The PDK used here is IHP SG13G2 with a modified .lib file: the timing, capacitance and power values were changed, while the .lef, .gds and wire RC files are unchanged. All results below are for the modified .lib, and differ from what the original PDK gives.

[src/rtl/i2s_pkg.sv]
// ----------------------------------------------------------------------------
// i2s_pkg
// Shared definitions for the I2S transmit controller:
//   state_t        - sequencing FSM states (IDLE, START, RUN, STOP)
//   SAMPLE_W       - width of one stereo sample (two 24-bit channels)
//   FRAME_STROBES  - sclk_en strobes per frame (64 SCLK periods x 2 edges)
//   FRAME_W        - width of the frame strobe counter
// ----------------------------------------------------------------------------
package i2s_pkg;

    localparam int SAMPLE_W      = 48;
    localparam int FRAME_STROBES = 128;
    localparam int FRAME_W       = $clog2(FRAME_STROBES);

    typedef enum logic [1:0] {
        ST_IDLE  = 2'd0,
        ST_START = 2'd1,
        ST_RUN   = 2'd2,
        ST_STOP  = 2'd3
    } state_t;

endpackage

[src/rtl/clk_en_gen.sv]
// ----------------------------------------------------------------------------
// clk_en_gen
// Pair of free-running dividers producing one-cycle strobe enables.
// Both counters are held at zero while clear is high and start counting
// together on the first cycle clear is low, so the first pulse of each
// strobe falls on cycle DIV-1 after clear drops.
//
// Ports:
//   clk      in  system clock
//   rst      in  synchronous active-high reset
//   clear    in  synchronous hold-at-zero; also masks both strobes
//   mclk_en  out 1-cycle pulse every MCLK_DIV cycles
//   sclk_en  out 1-cycle pulse every SCLK_DIV cycles
//
// MCLK_DIV and SCLK_DIV must both be >= 2.
// ----------------------------------------------------------------------------
module clk_en_gen #(
    parameter int MCLK_DIV = 4,
    parameter int SCLK_DIV = 16
) (
    input  logic clk,
    input  logic rst,
    input  logic clear,
    output logic mclk_en,
    output logic sclk_en
);

    localparam int MW = (MCLK_DIV > 1) ? $clog2(MCLK_DIV) : 1;
    localparam int SW = (SCLK_DIV > 1) ? $clog2(SCLK_DIV) : 1;

    localparam logic [MW-1:0] M_LAST = MW'(MCLK_DIV - 1);
    localparam logic [SW-1:0] S_LAST = SW'(SCLK_DIV - 1);

    logic [MW-1:0] mclk_cnt;
    logic [SW-1:0] sclk_cnt;

    always_ff @(posedge clk) begin
        if (rst || clear) begin
            mclk_cnt <= '0;
            sclk_cnt <= '0;
        end else begin
            mclk_cnt <= (mclk_cnt == M_LAST) ? '0 : mclk_cnt + MW'(1);
            sclk_cnt <= (sclk_cnt == S_LAST) ? '0 : sclk_cnt + SW'(1);
        end
    end

    // Masking with clear keeps the strobes low in the very cycle the
    // controller leaves RUN/STOP, even though the counters are only zeroed
    // on the following edge.
    assign mclk_en = !clear && (mclk_cnt == M_LAST);
    assign sclk_en = !clear && (sclk_cnt == S_LAST);

endmodule

[src/rtl/i2s_tx_ctrl.sv]
// ----------------------------------------------------------------------------
// i2s_tx_ctrl
// Sequencing and source arbitration for the I2S transmit path.
//   - Holds the I2S master in reset while idle, releases it after a
//     two-cycle START, and only stops it at the end of a full frame.
//   - Generates mclk_en / sclk_en strobes through clk_en_gen.
//   - Buffers one stereo sample from the selected source and delivers it
//     on the master's out_ready pulse; on underrun it substitutes either
//     the last delivered sample or zero and counts the event.
//
// Ports:
//   clk, rst            system clock, synchronous active-high reset
//   cfg_enable          1 = run, 0 = stop at the next frame boundary
//   cfg_src             source select used at each buffer load
//   cfg_mute            force out_data to zero (sources still consumed)
//   cfg_hold_last       underrun fill: 1 = last sample, 0 = zero
//   cnt_clr             clears underrun_cnt (wins over an increment)
//   src0_*/src1_*       48-bit sample sources (valid/ready)
//   i2s_rst             reset to the I2S master
//   mclk_en, sclk_en    strobe enables to the master
//   out_data/valid/ready sample port to the master
//   busy                high in START, RUN and STOP
//   underrun_cnt        saturating underrun count
//   fsm_state           current FSM state, for observation
//
// Handshake semantics: a source transfer happens in a cycle where both
// srcN_valid and srcN_ready are high. srcN_ready is a combinational
// one-cycle pulse that may depend on srcN_valid; the source must not make
// valid depend on ready. On the output side out_valid is a level that is
// high whenever the master may take a sample, and out_ready is a one-cycle
// pulse; out_data is combinational so it is valid in that same cycle.
// ----------------------------------------------------------------------------
module i2s_tx_ctrl
    import i2s_pkg::*;
#(
    parameter int MCLK_DIV = 4,
    parameter int SCLK_DIV = 16,
    parameter int CNT_W    = 16
) (
    input  logic                clk,
    input  logic                rst,
    input  logic                cfg_enable,
    input  logic                cfg_src,
    input  logic                cfg_mute,
    input  logic                cfg_hold_last,
    input  logic                cnt_clr,
    input  logic [SAMPLE_W-1:0] src0_data,
    input  logic                src0_valid,
    output logic                src0_ready,
    input  logic [SAMPLE_W-1:0] src1_data,
    input  logic                src1_valid,
    output logic                src1_ready,
    output logic                i2s_rst,
    output logic                mclk_en,
    output logic                sclk_en,
    output logic [SAMPLE_W-1:0] out_data,
    output logic                out_valid,
    input  logic                out_ready,
    output logic                busy,
    output logic [CNT_W-1:0]    underrun_cnt,
    output state_t              fsm_state
);

    localparam logic [FRAME_W-1:0] FRAME_LAST = FRAME_W'(FRAME_STROBES - 1);
    localparam logic [CNT_W-1:0]   CNT_MAX    = '1;

    // ------------------------------------------------------------------
    // Sequencing FSM
    // ------------------------------------------------------------------
    state_t state;
    state_t state_next;

    logic               start_cnt;   // 0 on first START cycle, 1 on second
    logic [FRAME_W-1:0] frame_cnt;   // index of the next sclk_en in the frame
    logic               active;      // RUN or STOP: strobes and samples flow
    logic               frame_end;   // this sclk_en closes the frame

    assign frame_end = sclk_en && (frame_cnt == FRAME_LAST);

    always_ff @(posedge clk) begin
        if (rst) begin
            state <= ST_IDLE;
        end else begin
            state <= state_next;
        end
    end

    always_comb begin
        state_next = state;
        i2s_rst    = 1'b1;
        busy       = 1'b0;
        active     = 1'b0;
        case (state)
            ST_IDLE: begin
                if (cfg_enable) begin
                    state_next = ST_START;
                end
            end
            ST_START: begin
                busy = 1'b1;
                if (start_cnt) begin
                    state_next = ST_RUN;
                end
            end
            ST_RUN: begin
                busy    = 1'b1;
                active  = 1'b1;
                i2s_rst = 1'b0;
                if (!cfg_enable) begin
                    state_next = ST_STOP;
                end
            end
            ST_STOP: begin
                // cfg_enable is deliberately ignored here: a stop always
                // runs to the frame boundary and restarts through IDLE.
                busy    = 1'b1;
                active  = 1'b1;
                i2s_rst = 1'b0;
                if (frame_end) begin
                    state_next = ST_IDLE;
                end
            end
            default: begin
                state_next = ST_IDLE;
            end
        endcase
    end

    assign fsm_state = state;
    assign out_valid = active;

    always_ff @(posedge clk) begin
        if (rst || (state != ST_START)) begin
            start_cnt <= 1'b0;
        end else begin
            start_cnt <= 1'b1;
        end
    end

    // ------------------------------------------------------------------
    // Strobe generation and frame position
    // ------------------------------------------------------------------
    clk_en_gen #(
        .MCLK_DIV (MCLK_DIV),
        .SCLK_DIV (SCLK_DIV)
    ) u_clk_en_gen (
        .clk     (clk),
        .rst     (rst),
        .clear   (!active),
        .mclk_en (mclk_en),
        .sclk_en (sclk_en)
    );

    // 7-bit counter wraps 127 -> 0 on its own; it is held at zero
    // whenever the strobes are not running.
    always_ff @(posedge clk) begin
        if (rst || !active) begin
            frame_cnt <= '0;
        end else if (sclk_en) begin
            frame_cnt <= frame_cnt + FRAME_W'(1);
        end
    end

    // ------------------------------------------------------------------
    // Sample buffer, source arbitration and delivery
    // ------------------------------------------------------------------
    logic [SAMPLE_W-1:0] sample_buf;
    logic [SAMPLE_W-1:0] last_sample;
    logic                full;

    logic                sel_valid;
    logic [SAMPLE_W-1:0] sel_data;
    logic                deliver;
    logic                load;
    logic                underrun;

    assign sel_valid = cfg_src ? src1_valid : src0_valid;
    assign sel_data  = cfg_src ? src1_data  : src0_data;

    assign deliver  = active && out_ready;
    // A delivery in the same cycle sees the old (empty) buffer, so the
    // load waits one cycle rather than racing the delivery.
    assign load     = active && !full && sel_valid && !out_ready;
    assign underrun = deliver && !full;

    assign src0_ready = load && !cfg_src;
    assign src1_ready = load &&  cfg_src;

    always_ff @(posedge clk) begin
        if (rst || (state == ST_START)) begin
            sample_buf  <= '0;
            last_sample <= '0;
            full        <= 1'b0;
        end else if (load) begin
            sample_buf <= sel_data;
            full       <= 1'b1;
        end else if (deliver && full) begin
            full        <= 1'b0;
            last_sample <= sample_buf;
        end
    end

    // Mute only masks the port value; buffer and last_sample bookkeeping
    // carry on exactly as if the sample had been sent.
    always_comb begin
        out_data = '0;
        if (active && !cfg_mute) begin
            if (full) begin
                out_data = sample_buf;
            end else if (cfg_hold_last) begin
                out_data = last_sample;
            end
        end
    end

    // ------------------------------------------------------------------
    // Underrun counter
    // ------------------------------------------------------------------
    always_ff @(posedge clk) begin
        if (rst || cnt_clr) begin
            underrun_cnt <= '0;
        end else if (underrun && (underrun_cnt != CNT_MAX)) begin
            underrun_cnt <= underrun_cnt + CNT_W'(1);
        end
    end

endmodule

[config.mk]
export PLATFORM = ihp-sg13g2
export DESIGN_NAME = i2s_tx_ctrl
export DESIGN_NICKNAME = d
export VERILOG_FILES = /design/src/rtl/i2s_pkg.sv /design/src/rtl/clk_en_gen.sv /design/src/rtl/i2s_tx_ctrl.sv
export SDC_FILE = /design/constraint.sdc
export NUM_CORES = 1
export LEC_CHECK = 0
export BUFFER_PORTS_ARGS = -buffer_cell sg13g2_buf_4
export CORE_MARGIN = 17
export CORE_UTILIZATION = 55
export CTS_CLUSTER_DIAMETER = 80
export DETAILED_ROUTE_END_ITERATION = 10
export LIB_FILES = /design/modified/sg13g2_stdcell_typ_1p20V_25C.lib
export PLACE_DENSITY = 0.82
export SETUP_SLACK_MARGIN = 0.02
export SYNTH_ARGS = -nofsm -noshare
export SYNTH_HDL_FRONTEND = slang
export SYNTH_SLANG_ARGS = --single-unit
[constraint.sdc]
create_clock -name clk -period 1.4 [get_ports clk]
set_input_delay 0.28 -clock clk [delete_from_list [all_inputs] [get_ports clk]]
set_output_delay 0.28 -clock clk [all_outputs]
set_load 0.01 [all_outputs]
[ihp-sg13g2_excerpts/config.mk]
# Some lines of ihp-sg13g2/config.mk
# The design's config.mk overrides what is set with ?=.
export DONT_USE_CELLS += \
sg13g2_lgcp_1 \
sg13g2_sighold \
sg13g2_slgcp_1 \
sg13g2_dfrbp_2
export IO_PLACER_V ?= Metal2
export IO_PLACER_H ?= Metal3
export MIN_ROUTING_LAYER    ?= Metal2
export MAX_ROUTING_LAYER    ?= Metal5
[ihp-sg13g2_excerpts/tech.lef]
# Some lines of ihp-sg13g2/lef/sg13g2_tech.lef
LAYER Metal1
  TYPE ROUTING ;
  DIRECTION HORIZONTAL ;
  PITCH 0.42 ;
  WIDTH 0.16 ;
END Metal1
LAYER Metal2
  TYPE ROUTING ;
  DIRECTION VERTICAL ;
  PITCH 0.48 ;
  WIDTH 0.20 ;
END Metal2
LAYER Metal3
  TYPE ROUTING ;
  DIRECTION HORIZONTAL ;
  PITCH 0.42 ;
  WIDTH 0.20 ;
END Metal3
LAYER Metal4
  TYPE ROUTING ;
  DIRECTION VERTICAL ;
  PITCH 0.48 ;
  WIDTH 0.20 ;
END Metal4
LAYER Metal5
  TYPE ROUTING ;
  DIRECTION HORIZONTAL ;
  PITCH 0.42 ;
  WIDTH 0.20 ;
END Metal5
# Some lines of ihp-sg13g2/lef/sg13g2_stdcell.lef
SITE CoreSite
  CLASS CORE ;
  SIZE 0.48 BY 3.78 ;
END CoreSite
[ihp-sg13g2_excerpts/setRC.tcl]
# Some lines of ihp-sg13g2/setRC.tcl
# Resistance in kohm and capacitance in pF, per um of wire. Final timing uses extracted values instead.
set_layer_rc -layer Metal2 -resistance 2.53519E-03 -capacitance 1.69121E-04
set_layer_rc -layer Metal3 -resistance 1.54329E-03 -capacitance 1.82832E-04
set_layer_rc -layer Metal4 -resistance 6.31424E-04 -capacitance 1.66454E-04
set_layer_rc -layer Metal5 -resistance 6.84051E-04 -capacitance 8.57431E-05
set_wire_rc -signal -resistance 2.07259E-03 -capacitance 1.73072E-04
set_wire_rc -clock -resistance 2.48603E-03 -capacitance 1.44812E-04
[ihp-sg13g2_excerpts/modified/cells.lib]
/* modified .lib: these are not the original PDK's values */
/* Excerpt of the modified library that the flow read. It holds, for a selection of cell families,
   the type with the most total area after synthesis. It also covers part of the worst setup path
   after synthesis. Some of that path's arcs have their delay table, with only the index points near
   the path's slews and loads. Where several tables fit an arc's edges, the slowest sets its delay;
   tables that set no delay on this path are left out. The other tables are samples, cut to their
   first index points. Other cells, attributes and tables are omitted. */
/* /design/modified/sg13g2_stdcell_typ_1p20V_25C.lib (modified) */
library (sg13g2_stdcell_typ_1p20V_25C) {
  delay_model : table_lookup;
  capacitive_load_unit (1,pf);
  leakage_power_unit : "1pW";
  time_unit : "1ns";
  voltage_unit : "1V";
  nom_voltage : 1.2;
  power_lut_template (POWER_7x7ds1) {
    variable_1 : input_transition_time;
    variable_2 : total_output_net_capacitance;
  }
  lu_table_template (TIMING_DELAY_7x7ds1) {
    variable_1 : input_net_transition;
    variable_2 : total_output_net_capacitance;
  }
  power_lut_template (passive_POWER_7x1ds1) {
    variable_1 : input_transition_time;
  }
  cell (sg13g2_a221oi_1) {
    area : 14.5152;
    cell_leakage_power : 299.926;
    pin (Y) {
      direction : "output";
      function : "!((A1*A2)+(B1*B2)+C1)";
      max_capacitance : 0.3;
    }
    pin (A1) {
      direction : "input";
      capacitance : 0.00418284;
      rise_capacitance : 0.00414716;
      fall_capacitance : 0.00421851;
    }
    pin (A2) {
      direction : "input";
      capacitance : 0.00423348;
      rise_capacitance : 0.00430157;
      fall_capacitance : 0.00416541;
    }
    pin (B1) {
      direction : "input";
      capacitance : 0.00412359;
      rise_capacitance : 0.00411186;
      fall_capacitance : 0.00413532;
    }
    pin (B2) {
      direction : "input";
      capacitance : 0.00425903;
      rise_capacitance : 0.0043502;
      fall_capacitance : 0.00416788;
    }
    pin (C1) {
      direction : "input";
      capacitance : 0.00402682;
      rise_capacitance : 0.00413605;
      fall_capacitance : 0.00391759;
    }
  }
  cell (sg13g2_a22oi_1) {
    area : 10.8486;
    pin (Y) {
      direction : "output";
      function : "!((A1*A2)+(B1*B2))";
      max_capacitance : 0.3;
      timing () {
        related_pin : "B1";
        timing_sense : negative_unate;
        timing_type : combinational;
        when : "(A1 * !A2)";
        cell_fall (TIMING_DELAY_7x7ds1) {
          index_1 ("0.174, 0.3294");
          index_2 ("0.001, 0.0234, 0.039");
          values ( \
            "0.0815571, 0.20337, 0.271728", \
            "0.102973, 0.255636, 0.332417" \
          );
        }
      }
    }
    pin (A1) {
      direction : "input";
      capacitance : 0.00437609;
      rise_capacitance : 0.0043436;
      fall_capacitance : 0.00440858;
    }
    pin (A2) {
      direction : "input";
      capacitance : 0.00436492;
      rise_capacitance : 0.00443735;
      fall_capacitance : 0.00429251;
    }
    pin (B1) {
      direction : "input";
      capacitance : 0.0042834;
      rise_capacitance : 0.00447682;
      fall_capacitance : 0.00408999;
    }
    pin (B2) {
      direction : "input";
      capacitance : 0.0042517;
      rise_capacitance : 0.00434109;
      fall_capacitance : 0.00416232;
    }
  }
  cell (sg13g2_and4_1) {
    area : 14.5152;
    cell_leakage_power : 221.787;
    pin (X) {
      direction : "output";
      function : "(A*B*C*D)";
      max_capacitance : 0.3;
      timing () {
        related_pin : "A";
        timing_sense : positive_unate;
        timing_type : combinational;
        cell_rise (TIMING_DELAY_7x7ds1) {
          index_1 ("0.0186, 0.0966, 0.174");
          index_2 ("0.001, 0.0234");
          values ( \
            "0.0750968, 0.129789", \
            "0.0949476, 0.150093", \
            "0.11116, 0.166911" \
          );
        }
      }
    }
    pin (A) {
      direction : "input";
      capacitance : 0.00234607;
      rise_capacitance : 0.00233284;
      fall_capacitance : 0.00235931;
    }
    pin (B) {
      direction : "input";
      capacitance : 0.00247083;
      rise_capacitance : 0.00250496;
      fall_capacitance : 0.0024367;
    }
    pin (C) {
      direction : "input";
      capacitance : 0.00246628;
      rise_capacitance : 0.00250962;
      fall_capacitance : 0.00242294;
    }
    pin (D) {
      direction : "input";
      capacitance : 0.00247416;
      rise_capacitance : 0.00252685;
      fall_capacitance : 0.00242146;
    }
  }
  cell (sg13g2_buf_1) {
    area : 7.2576;
    cell_leakage_power : 131.277;
    pin (X) {
      direction : "output";
      function : "A";
      max_capacitance : 0.3;
      timing () {
        related_pin : "A";
        timing_sense : positive_unate;
        timing_type : combinational;
        cell_rise (TIMING_DELAY_7x7ds1) {
          index_1 ("0.0186, 0.0966, 0.174, 0.3294");
          index_2 ("0.039, 0.0648, 0.108");
          values ( \
            "0.157302, 0.228511, 0.347459", \
            "0.190946, 0.262043, 0.381174", \
            "0.2122, 0.283416, 0.402387", \
            "0.243724, 0.314619, 0.433451" \
          );
        }
      }
    }
    pin (A) {
      direction : "input";
      capacitance : 0.00319138;
      rise_capacitance : 0.00323275;
      fall_capacitance : 0.00315001;
    }
  }
  cell (sg13g2_dfrbpq_1) {
    area : 48.9888;
    cell_leakage_power : 1163.98;
    pin (Q) {
      direction : "output";
      function : "IQ";
      max_capacitance : 0.3;
      timing () {
        related_pin : "CLK";
        timing_sense : non_unate;
        timing_type : rising_edge;
        cell_rise (TIMING_DELAY_7x7ds1) {
          index_1 ("0.0186, 0.0966, 0.174");
          index_2 ("0.001, 0.0234, 0.039");
          values ( \
            "0.118797, 0.168383, 0.201303", \
            "0.147351, 0.197374, 0.230382", \
            "0.16686, 0.21679, 0.24979" \
          );
        }
      }
    }
    pin (CLK) {
      direction : "input";
      capacitance : 0.00379446;
      rise_capacitance : 0.00406801;
      fall_capacitance : 0.00347532;
      internal_power () {
        rise_power (passive_POWER_7x1ds1) {
          index_1 ("0.0186, 0.0966");
          values ( \
            "0.00718042, 0.00692933" \
          );
        }
      }
    }
    pin (D) {
      direction : "input";
      capacitance : 0.00194488;
      rise_capacitance : 0.00193106;
      fall_capacitance : 0.00195872;
    }
    pin (RESET_B) {
      direction : "input";
      capacitance : 0.00696872;
      rise_capacitance : 0.00698233;
      fall_capacitance : 0.00695738;
    }
    ff (IQ,IQN) {
      clear : "RESET_B'";
      clocked_on : "CLK";
      next_state : "D";
    }
  }
  cell (sg13g2_inv_1) {
    area : 5.4432;
    cell_leakage_power : 134.827;
    pin (Y) {
      direction : "output";
      function : "!(A)";
      max_capacitance : 0.3;
      timing () {
        related_pin : "A";
        timing_sense : negative_unate;
        timing_type : combinational;
        cell_rise (TIMING_DELAY_7x7ds1) {
          index_1 ("0.0186, 0.0966");
          index_2 ("0.001, 0.0234, 0.039");
          values ( \
            "0.0143953, 0.0594278, 0.0896959", \
            "0.0278834, 0.0891653, 0.120639" \
          );
        }
      }
    }
    pin (A) {
      direction : "input";
      capacitance : 0.00329757;
      rise_capacitance : 0.00335708;
      fall_capacitance : 0.00323807;
    }
  }
  cell (sg13g2_mux2_1) {
    area : 18.144;
    cell_leakage_power : 495.141;
    pin (X) {
      direction : "output";
      function : "(!S*A0)+(S*A1)";
      max_capacitance : 0.3;
      timing () {
        related_pin : "A0";
        timing_sense : positive_unate;
        timing_type : combinational;
        cell_rise (TIMING_DELAY_7x7ds1) {
          index_1 ("0.0186, 0.0966, 0.174");
          index_2 ("0.001, 0.0234, 0.039");
          values ( \
            "0.0521009, 0.0986729, 0.127947", \
            "0.0755211, 0.122313, 0.15165", \
            "0.0914583, 0.138839, 0.16827" \
          );
        }
      }
    }
    pin (A0) {
      direction : "input";
      capacitance : 0.0030308;
      rise_capacitance : 0.00307708;
      fall_capacitance : 0.00298451;
    }
    pin (A1) {
      direction : "input";
      capacitance : 0.00314422;
      rise_capacitance : 0.00319032;
      fall_capacitance : 0.00309813;
    }
    pin (S) {
      direction : "input";
      capacitance : 0.00550484;
      rise_capacitance : 0.00555528;
      fall_capacitance : 0.00545439;
    }
  }
  cell (sg13g2_nand2_1) {
    area : 7.2576;
    cell_leakage_power : 96.6823;
    pin (Y) {
      direction : "output";
      function : "!(A*B)";
      max_capacitance : 0.3;
      timing () {
        related_pin : "A";
        timing_sense : negative_unate;
        timing_type : combinational;
        cell_rise (TIMING_DELAY_7x7ds1) {
          index_1 ("0.0186, 0.0966, 0.174");
          index_2 ("0.001, 0.0234, 0.039");
          values ( \
            "0.0156754, 0.0599336, 0.0897662", \
            "0.0301569, 0.089364, 0.120261", \
            "0.0373837, 0.112683, 0.147269" \
          );
        }
      }
      internal_power () {
        related_pin : "B";
        rise_power (POWER_7x7ds1) {
          index_1 ("0.0186, 0.0966, 0.174");
          index_2 ("0.001, 0.0234, 0.039");
          values ( \
            "0.00222505, 0.00239335, 0.00236519", \
            "0.00205104, 0.00223807, 0.002244", \
            "0.00218375, 0.00216773, 0.00221006" \
          );
        }
      }
    }
    pin (A) {
      direction : "input";
      capacitance : 0.00424232;
      rise_capacitance : 0.00430363;
      fall_capacitance : 0.004181;
    }
    pin (B) {
      direction : "input";
      capacitance : 0.00437784;
      rise_capacitance : 0.00455116;
      fall_capacitance : 0.00420449;
    }
  }
  cell (sg13g2_nor2_1) {
    area : 7.2576;
    pin (Y) {
      direction : "output";
      function : "!(A+B)";
      max_capacitance : 0.3;
      timing () {
        related_pin : "B";
        timing_sense : negative_unate;
        timing_type : combinational;
        cell_rise (TIMING_DELAY_7x7ds1) {
          index_1 ("0.0186, 0.0966");
          index_2 ("0.001, 0.0234");
          values ( \
            "0.0301271, 0.142701", \
            "0.0495706, 0.17271" \
          );
        }
      }
    }
    pin (A) {
      direction : "input";
      capacitance : 0.00383126;
      rise_capacitance : 0.00379535;
      fall_capacitance : 0.00386717;
    }
    pin (B) {
      direction : "input";
      capacitance : 0.00367802;
      rise_capacitance : 0.00377089;
      fall_capacitance : 0.00358513;
    }
  }
  cell (sg13g2_nor3_1) {
    area : 9.072;
    cell_leakage_power : 126.462;
    pin (Y) {
      direction : "output";
      function : "!(A+B+C)";
      max_capacitance : 0.3;
      internal_power () {
        related_pin : "C";
        rise_power (POWER_7x7ds1) {
          index_1 ("0.0186, 0.0966");
          index_2 ("0.001, 0.0234");
          values ( \
            "0.00273746, 0.00303858", \
            "0.00261306, 0.00284088" \
          );
        }
      }
    }
    pin (A) {
      direction : "input";
      capacitance : 0.00379383;
      rise_capacitance : 0.00374236;
      fall_capacitance : 0.00384529;
    }
    pin (B) {
      direction : "input";
      capacitance : 0.00380805;
      rise_capacitance : 0.00379594;
      fall_capacitance : 0.00382017;
    }
    pin (C) {
      direction : "input";
      capacitance : 0.00365244;
      rise_capacitance : 0.00374999;
      fall_capacitance : 0.00355489;
    }
  }
  cell (sg13g2_o21ai_1) {
    area : 9.072;
    cell_leakage_power : 206.423;
    pin (Y) {
      direction : "output";
      function : "!((A1+A2)*B1)";
      max_capacitance : 0.3;
      timing () {
        related_pin : "A1";
        timing_sense : negative_unate;
        timing_type : combinational;
        cell_rise (TIMING_DELAY_7x7ds1) {
          index_1 ("0.0186, 0.0966, 0.174");
          index_2 ("0.001, 0.0234, 0.039");
          values ( \
            "0.0715204, 0.239281, 0.354153", \
            "0.102023, 0.273954, 0.389129", \
            "0.121856, 0.303629, 0.419225" \
          );
        }
      }
    }
    pin (A1) {
      direction : "input";
      capacitance : 0.00438302;
      rise_capacitance : 0.00450343;
      fall_capacitance : 0.0042626;
    }
    pin (A2) {
      direction : "input";
      capacitance : 0.00434278;
      rise_capacitance : 0.0045858;
      fall_capacitance : 0.00409976;
    }
    pin (B1) {
      direction : "input";
      capacitance : 0.00417252;
      rise_capacitance : 0.00428951;
      fall_capacitance : 0.00405553;
    }
  }
  cell (sg13g2_or2_1) {
    area : 9.072;
    cell_leakage_power : 278.046;
    pin (X) {
      direction : "output";
      function : "(A+B)";
      max_capacitance : 0.3;
      timing () {
        related_pin : "A";
        timing_sense : positive_unate;
        timing_type : combinational;
        cell_rise (TIMING_DELAY_7x7ds1) {
          index_1 ("0.0186, 0.0966, 0.174");
          index_2 ("0.001, 0.0234, 0.039");
          values ( \
            "0.0400204, 0.0868621, 0.1177", \
            "0.0664066, 0.11362, 0.144495", \
            "0.0834229, 0.131253, 0.162099" \
          );
        }
      }
    }
    pin (A) {
      direction : "input";
      capacitance : 0.00244406;
      rise_capacitance : 0.00243471;
      fall_capacitance : 0.00245341;
    }
    pin (B) {
      direction : "input";
      capacitance : 0.00227415;
      rise_capacitance : 0.00232547;
      fall_capacitance : 0.00222282;
    }
  }
  cell (sg13g2_tiehi) {
    area : 7.2576;
    cell_leakage_power : 114.39;
    pin (L_HI) {
      direction : "output";
      function : "1";
    }
  }
  cell (sg13g2_xor2_1) {
    area : 14.5152;
    cell_leakage_power : 279.074;
    pin (X) {
      direction : "output";
      function : "(A^B)";
      max_capacitance : 0.3;
      timing () {
        related_pin : "A";
        timing_sense : non_unate;
        timing_type : combinational;
        cell_rise (TIMING_DELAY_7x7ds1) {
          index_1 ("0.0186, 0.0966, 0.174");
          index_2 ("0.001, 0.0234");
          values ( \
            "0.0516791, 0.167787", \
            "0.0768588, 0.196915", \
            "0.092268, 0.221434" \
          );
        }
      }
    }
    pin (A) {
      direction : "input";
      capacitance : 0.0075263;
      rise_capacitance : 0.00761588;
      fall_capacitance : 0.00743671;
    }
    pin (B) {
      direction : "input";
      capacitance : 0.00672765;
      rise_capacitance : 0.00683397;
      fall_capacitance : 0.00662133;
    }
  }
}
The following results are with the modified .lib, not the original.
## Word level (Yosys, flattened, before mapping)

Cells that the tools add are included.

| cells by class | value |
|---|---|
| multiplexer cells | 16 |
| divide/modulo/power cells | 0 |
| equal/unequal tests | 12 |
| shift operators | 0 |
| reductions and logical operators | 30 |
| add/subtract/negate cells | 4 |
| bitwise operators | 1 |
| magnitude comparators | 0 |
| multiply operators | 0 |

Operators by type and width:

| kind | count |
|---|---|
| two-way mux 48 bit | 4 |
| adder 16 x 1 -> 16 bit, second input constant | 1 |
| != test 16 bit, second input constant | 1 |
| logical AND 1 bit | 13 |
| two-way mux 2 bit | 4 |
| != test 2 bit, second input constant | 4 |
| case mux 2 bit (4 select lines) | 1 |
| adder 7 x 1 -> 7 bit, second input constant | 1 |
| equality test 7 bit, second input constant | 1 |
| two-way mux 1 bit | 7 |
| equality test 2 bit, second input constant | 3 |
| OR reduction 2 bit | 3 |
| zero test 1 bit | 5 |
| adder 4 x 1 -> 4 bit, second input constant | 1 |
| equality test 4 bit, second input constant | 1 |
| logical OR 1 bit | 4 |
| AND reduction 4 bit | 1 |
| OR reduction 3 bit | 1 |
| adder 2 x 1 -> 2 bit, second input constant | 1 |
| equality test 2 x 1 -> 1 bit, second input constant | 1 |
| zero test 2 bit | 1 |
| != test 2 x 1 -> 1 bit, second input constant | 1 |
| AND reduction 2 bit | 1 |
| nonzero test 2 bit | 1 |
| NOT 1 bit | 1 |

| storage, ports and cells | value |
|---|---|
| register bits after elaboration | 129 |
| memories kept | 0 |
| output and inout bits | 73 |
| memory bits (writable) | 0 |
| bits in read-only memories | 0 |
| bits in latches | 0 |

## Depth between registers and ports, before layout

| depth | value |
|---|---|
| depth after elaboration | 8 |
| depth in mapped cells | 8 |
| depth with buffers taken out | 5 |

## By module

A second synthesis with hierarchy kept.

| unflattened totals | value |
|---|---|
| cells, all modules | 846 |
| area, all modules | 12934.9 um2 |

By module, submodules not included:

| module | area each (um2) | cells an instance | times used |
|---|---|---|---|
| i2s_tx_ctrl | 12463.1 | 821 | 1 |
| clk_en_gen | 471.7 | 25 | 1 |

## Worst setup path after synthesis

No wires, ideal clock.

| timing path | value |
|---|---|
| path kind | input-to-output |
| from | in cfg_hold_last |
| to | out out_data[27] |
| required time | 1120 ps |
| slack | 264 ps |
| arrival time | 856 ps |
| path buffers | 2 |
| cell stages on the path | 4 |
| path through | buf_1 buf_1 a22oi_1 nor2_1 |

| between the ends | value |
|---|---|
| longest elaborated chain between the ends | 3 |

Ends and longest elaborated chain:

| item | RTL line | source |
|---|---|---|
| start, declared | i2s_tx_ctrl.sv:45 | `input logic cfg_hold_last,` |
| two-way mux 48 bit | i2s_tx_ctrl.sv:210 | `end else if (cfg_hold_last) begin` |
| two-way mux 48 bit | i2s_tx_ctrl.sv:208 | `if (full) begin` |
| two-way mux 48 bit | i2s_tx_ctrl.sv:207 | `if (active && !cfg_mute) begin` |
| end, declared | i2s_tx_ctrl.sv:56 | `output logic [SAMPLE_W-1:0] out_data,` |

Every way passes these cells.

## Worst setup path in the final report

| timing path | value |
|---|---|
| from | reg full |
| to | out out_data[27] |

| between the ends | value |
|---|---|
| longest elaborated chain between the ends | 2 |

Ends and longest elaborated chain:

| item | RTL line | source |
|---|---|---|
| start, declared | i2s_tx_ctrl.sv:169 | `logic full;` |
| start signal, assigned | i2s_tx_ctrl.sv:193 | `full <= 1'b0;` |
| start signal, assigned | i2s_tx_ctrl.sv:196 | `full <= 1'b1;` |
| start signal, assigned | i2s_tx_ctrl.sv:198 | `full <= 1'b0;` |
| two-way mux 48 bit | i2s_tx_ctrl.sv:208 |  |
| two-way mux 48 bit | i2s_tx_ctrl.sv:207 |  |

Every way passes these cells.

## The excerpt's cells in the synthesized netlist

Cells by type:

| cell | count | total area (um2) |
|---|---|---|
| dfrbpq_1 | 129 | 6319.6 |
| nor3_1 | 102 | 925.3 |
| nand2_1 | 104 | 754.8 |
| a221oi_1 | 50 | 725.8 |
| a22oi_1 | 48 | 520.7 |
| nor2_1 | 71 | 515.3 |
| buf_1 | 53 | 384.7 |
| and4_1 | 8 | 116.1 |
| mux2_1 | 5 | 90.7 |
| o21ai_1 | 8 | 72.6 |
| xor2_1 | 5 | 72.6 |
| inv_1 | 11 | 59.9 |
| or2_1 | 4 | 36.3 |
| tiehi | 1 | 7.3 |
| other types (16) | 246 | 2393.2 |
| all cells | 845 | 12994.7 |

## Cell delays on the worst setup path before layout

No wires, ideal clock.

| launch | value |
|---|---|
| path kind | input-to-output |
| input arrival | 0.2800 ns |

Arcs:

| cell | timing arc | transitions | input slew (ns) | load (pF) | arc delay (ns) |
|---|---|---|---|---|---|
| buf_1 | A->X | rise->rise | 0.0000 | 0.0423 | 0.1583 |
| buf_1 | A->X | rise->rise | 0.1780 | 0.0448 | 0.2289 |
| a22oi_1 | B1->Y | rise->fall | 0.1886 | 0.0036 | 0.0980 |
| nor2_1 | B->Y | fall->rise | 0.0699 | 0.0100 | 0.0909 |

| end of the path | value |
|---|---|
| arrival time | 0.8562 ns |
| required time | 1.1200 ns |
| slack | 0.2638 ns |

The following results are with the modified .lib, not the original.
==> results.toml <==
[placement]
routabilityCongestion = 0.560
hpwlAfterDp_mm = 23.6
port_buffers = 178

[power_and_ir_drop]
max-vdd-ir-drop_mv = 5.69
power_uw = 7870
power_density_mw_per_mm2 = 409
leakage_uw = 0.703

[synthesis]
syn-cell-area_mm2 = 0.0130
synth.avg_cell_area_um2 = 15.4
synth_top_area_frac = 0.486
yosys.area.top_type = "dfrbpq_1"
yosys_warnings = 1
seq_area_frac_synth = 0.486
yosysUniqueCellTypes = 30
synth_cells = 845
ys_ff_latch = 129
yosys-top-cells-area = "dfrbpq_1, nor3_1, nor2b_1"

[clock_tree]
clk_latency_ps = 420
cts_buffers = 49
root_buffer = "buf_8"
h-tree-depth = 5
clk_pin_slew_ps = 30
cts.path.max_buffers = 3
cts_tree = "built"
clkSinkCount = 129

[grt]
grt_pass1_wl_mm = 50.1
grt_pass1_vias = 7503
gr-usage-all-layers = 0.121
grt_max_degree = 17
overflow = 0
antenna_found_initial = 0

[worst_setup_path]
start_kind = "flop"
rrSetupSlack_ps = 70
crit_cells = 6
crit_type = "reg2out"
worstReg2RegStart = "full$_SDFFE_PP0P_"
cp.arrival_ps = 1210
cp_top_family = "buffers and inverters"
end_kind = "output port"
path_cells = "buf_8, buf_2, nor2b_1, a22oi_1, nor2_1, buf_4"
critical_path_required_ps = 1120
slowest_delay_ps = 170
r2r-end = "sample_buf[46]$_SDFFE_PP0P_"
crit_buf_inv = 3
reg2reg_depth = 9
crit_fanout = 8
slowest_stage = "dfrbpq_2"

[status]
violations = "max-fanout violations, negative setup slack"
run_status = "finished, violations left"

[sta]
rsz0062_at_grt = "yes"
worstMarginPinSlew_ps = 314
min_period_ps = 1490
maxSlewHeadroom = 0.875
max_freq_mhz = 671
finalHoldViolCount = 0
skew_ps = 8.55
setup_viol = 30
setup_slack_ps = -90.0
drv_fanout = 1
min_period_over_period = 1.06
drv_slew = 0

[routing]
dr_wl_metal4_mm = 1.43
first_iter_violations = 592
num_vias = 7395
wl_metal3_mm = 13.6
viasPerCell = 5.89
ant_nets = 0
dr.pass1.iters = 5
metal2Wirelength_mm = 17.5
wire_per_inst_um = 25.9
wirelength_mm = 32.5
route.detailed.drc = 0

[cells_and_area]
area_delta_synth_final_pct = 47.9
fin_nets = 1363
drive_gt1_frac = 0.272
fill_cells = 868
final_util = 0.830
n_antenna_cell = 0

[die]
tapCellCount = 0
rows = 40
initial_core_util = 0.561
core-area_mm2 = 0.0232
dieArea_mm2 = 0.0352
fp.dieH_um = 188
die_w_um = 188
ios = 179

[min_path]
hp-class = "in2reg"
whs_path_depth = 3
min_from = "src1_data[28]"
whs_endpoint = "sample_buf[28]$_SDFFE_PP0P_"

[flow_run]
drv_cap = 0
## worst min-delay path: stages
cell	delay, ps
buf_4	60
a221oi_1	120
nor3_1	40
## what timing repair did
action                                  in CTS  in global routing
pin swaps                                   15                 42
hold buffers                                 1                  0
hold endpoints to repair                     1                  0
endpoints found under the setup margin      55                 95
setup buffers                                9                  5
resized for setup                           67                 49
## worst max path at each step
| stage | slack, ps | startpoint | to |
|---|---|---|---|
| finish | -90 | full$_SDFFE_PP0P_ | out_data[27] |
| CTS | -70 | full$_SDFFE_PP0P_ | out_data[21] |
| global placement | 150 | out_ready | sample_buf[47]$_SDFFE_PP0P_ |
| floorplan | 260 | cfg_hold_last | out_data[27] |
| detailed placement | 140 | out_ready | sample_buf[47]$_SDFFE_PP0P_ |
| global route | -140 | full$_SDFFE_PP0P_ | out_data[27] |
## area by class of cell
class	instances	area (um2)	area share
Tie cell	129	936	0.0487
Multi-Input combinational cell	614	5960	0.310
Clock buffer	50	1510	0.0787
Timing Repair Buffer	323	4430	0.230
Sequential cell	129	6320	0.329
Inverter	11	63.5	0.00330
## synth_stat cells, drive strengths merged
master,instances
buf,90
nor2b,98
and4,8
inv,11
a22oi,48
dfrbpq,129
nand2b,4
o21ai,8
nand3b,1
or4,1
and2,9
a21o,3
tiehi,1
xor2,5
or2,4
xnor2,4
nand2,104
nor3,103
a21oi,61
nand4,7
mux2,5
or3,2
a221oi,50
and3,6
nor2,71
nand3,12
## metal layers
| metal | up-vias | track usage | share of wire |
|---|---|---|---|
| Metal1 | 3769 | - | - |
| Metal2 | 3390 | 0.317 | 0.54 |
| Metal3 | 234 | 0.180 | 0.42 |
| Metal4 | 2 | 0.00429 | 0.044 |
| Metal5 | - | 0 | 0.000031 |
## flip-flops by register name, summed over array words and instances (netlist names)
name	count
last_sample	48
full	1
fsm_state	2
u_clk_en_gen.mclk_cnt	2
start_cnt	1
frame_cnt	7
u_clk_en_gen.sclk_cnt	4
underrun_cnt	16
sample_buf	48
## layout by cell type, fill, tap and decap left out, types with 5 or more instances in the layout
master    count
buf_4       189
buf_2        28
nor2_2       12
nor2b_2      26
and2_1        9
buf_16       22
a21oi_1      61
nand2_1     104
o21ai_1       8
and4_1        8
nor2b_1      72
tiehi       129
nand4_1       7
dfrbpq_1    127
mux2_1        5
buf_8        59
a22oi_1      48
nand3_1      12
and3_1        6
a221oi_1     50
nor3_1      102
buf_1        74
inv_1         9
xor2_1        5
nor2_1       59
## metrics by stage
step	instances	hold slack, ps	TNS, ps	cell area (um2)	setup WS [ps]
6_report	1256	101	-859	19200	-90.0
5_1_grt	1256	60.8	-3610	19200	-137
3_3_place_gp	1192	215	0	16900	152
3_5_place_dp	1192	214	0	16900	141
2_1_floorplan	973	202	0	13900	264
4_1_cts	1252	66.1	-1240	18900	-67.0
## kinds of logic (layout without fill, tap and decap cells)
group / Yosys count / after routing / synth area share
xor+xnor: 9 / 9 / 0.0101
buf+inv: 101 / 384 / 0.0655
compound gates: 170 / 170 / 0.147
mux: 5 / 5 / 0.00698
flops: 129 / 129 / 0.486
other cells: 1 / 129 / 0.000559
simple gates: 430 / 430 / 0.284
## report_power, final
group / total [uW] / switching [uW] / internal (uW)
clock: 4100 / 1740 / 2360
combinational: 487 / 293 / 194
sequential: 3280 / 16.6 / 3260
(Power assumes the default switching activity.)
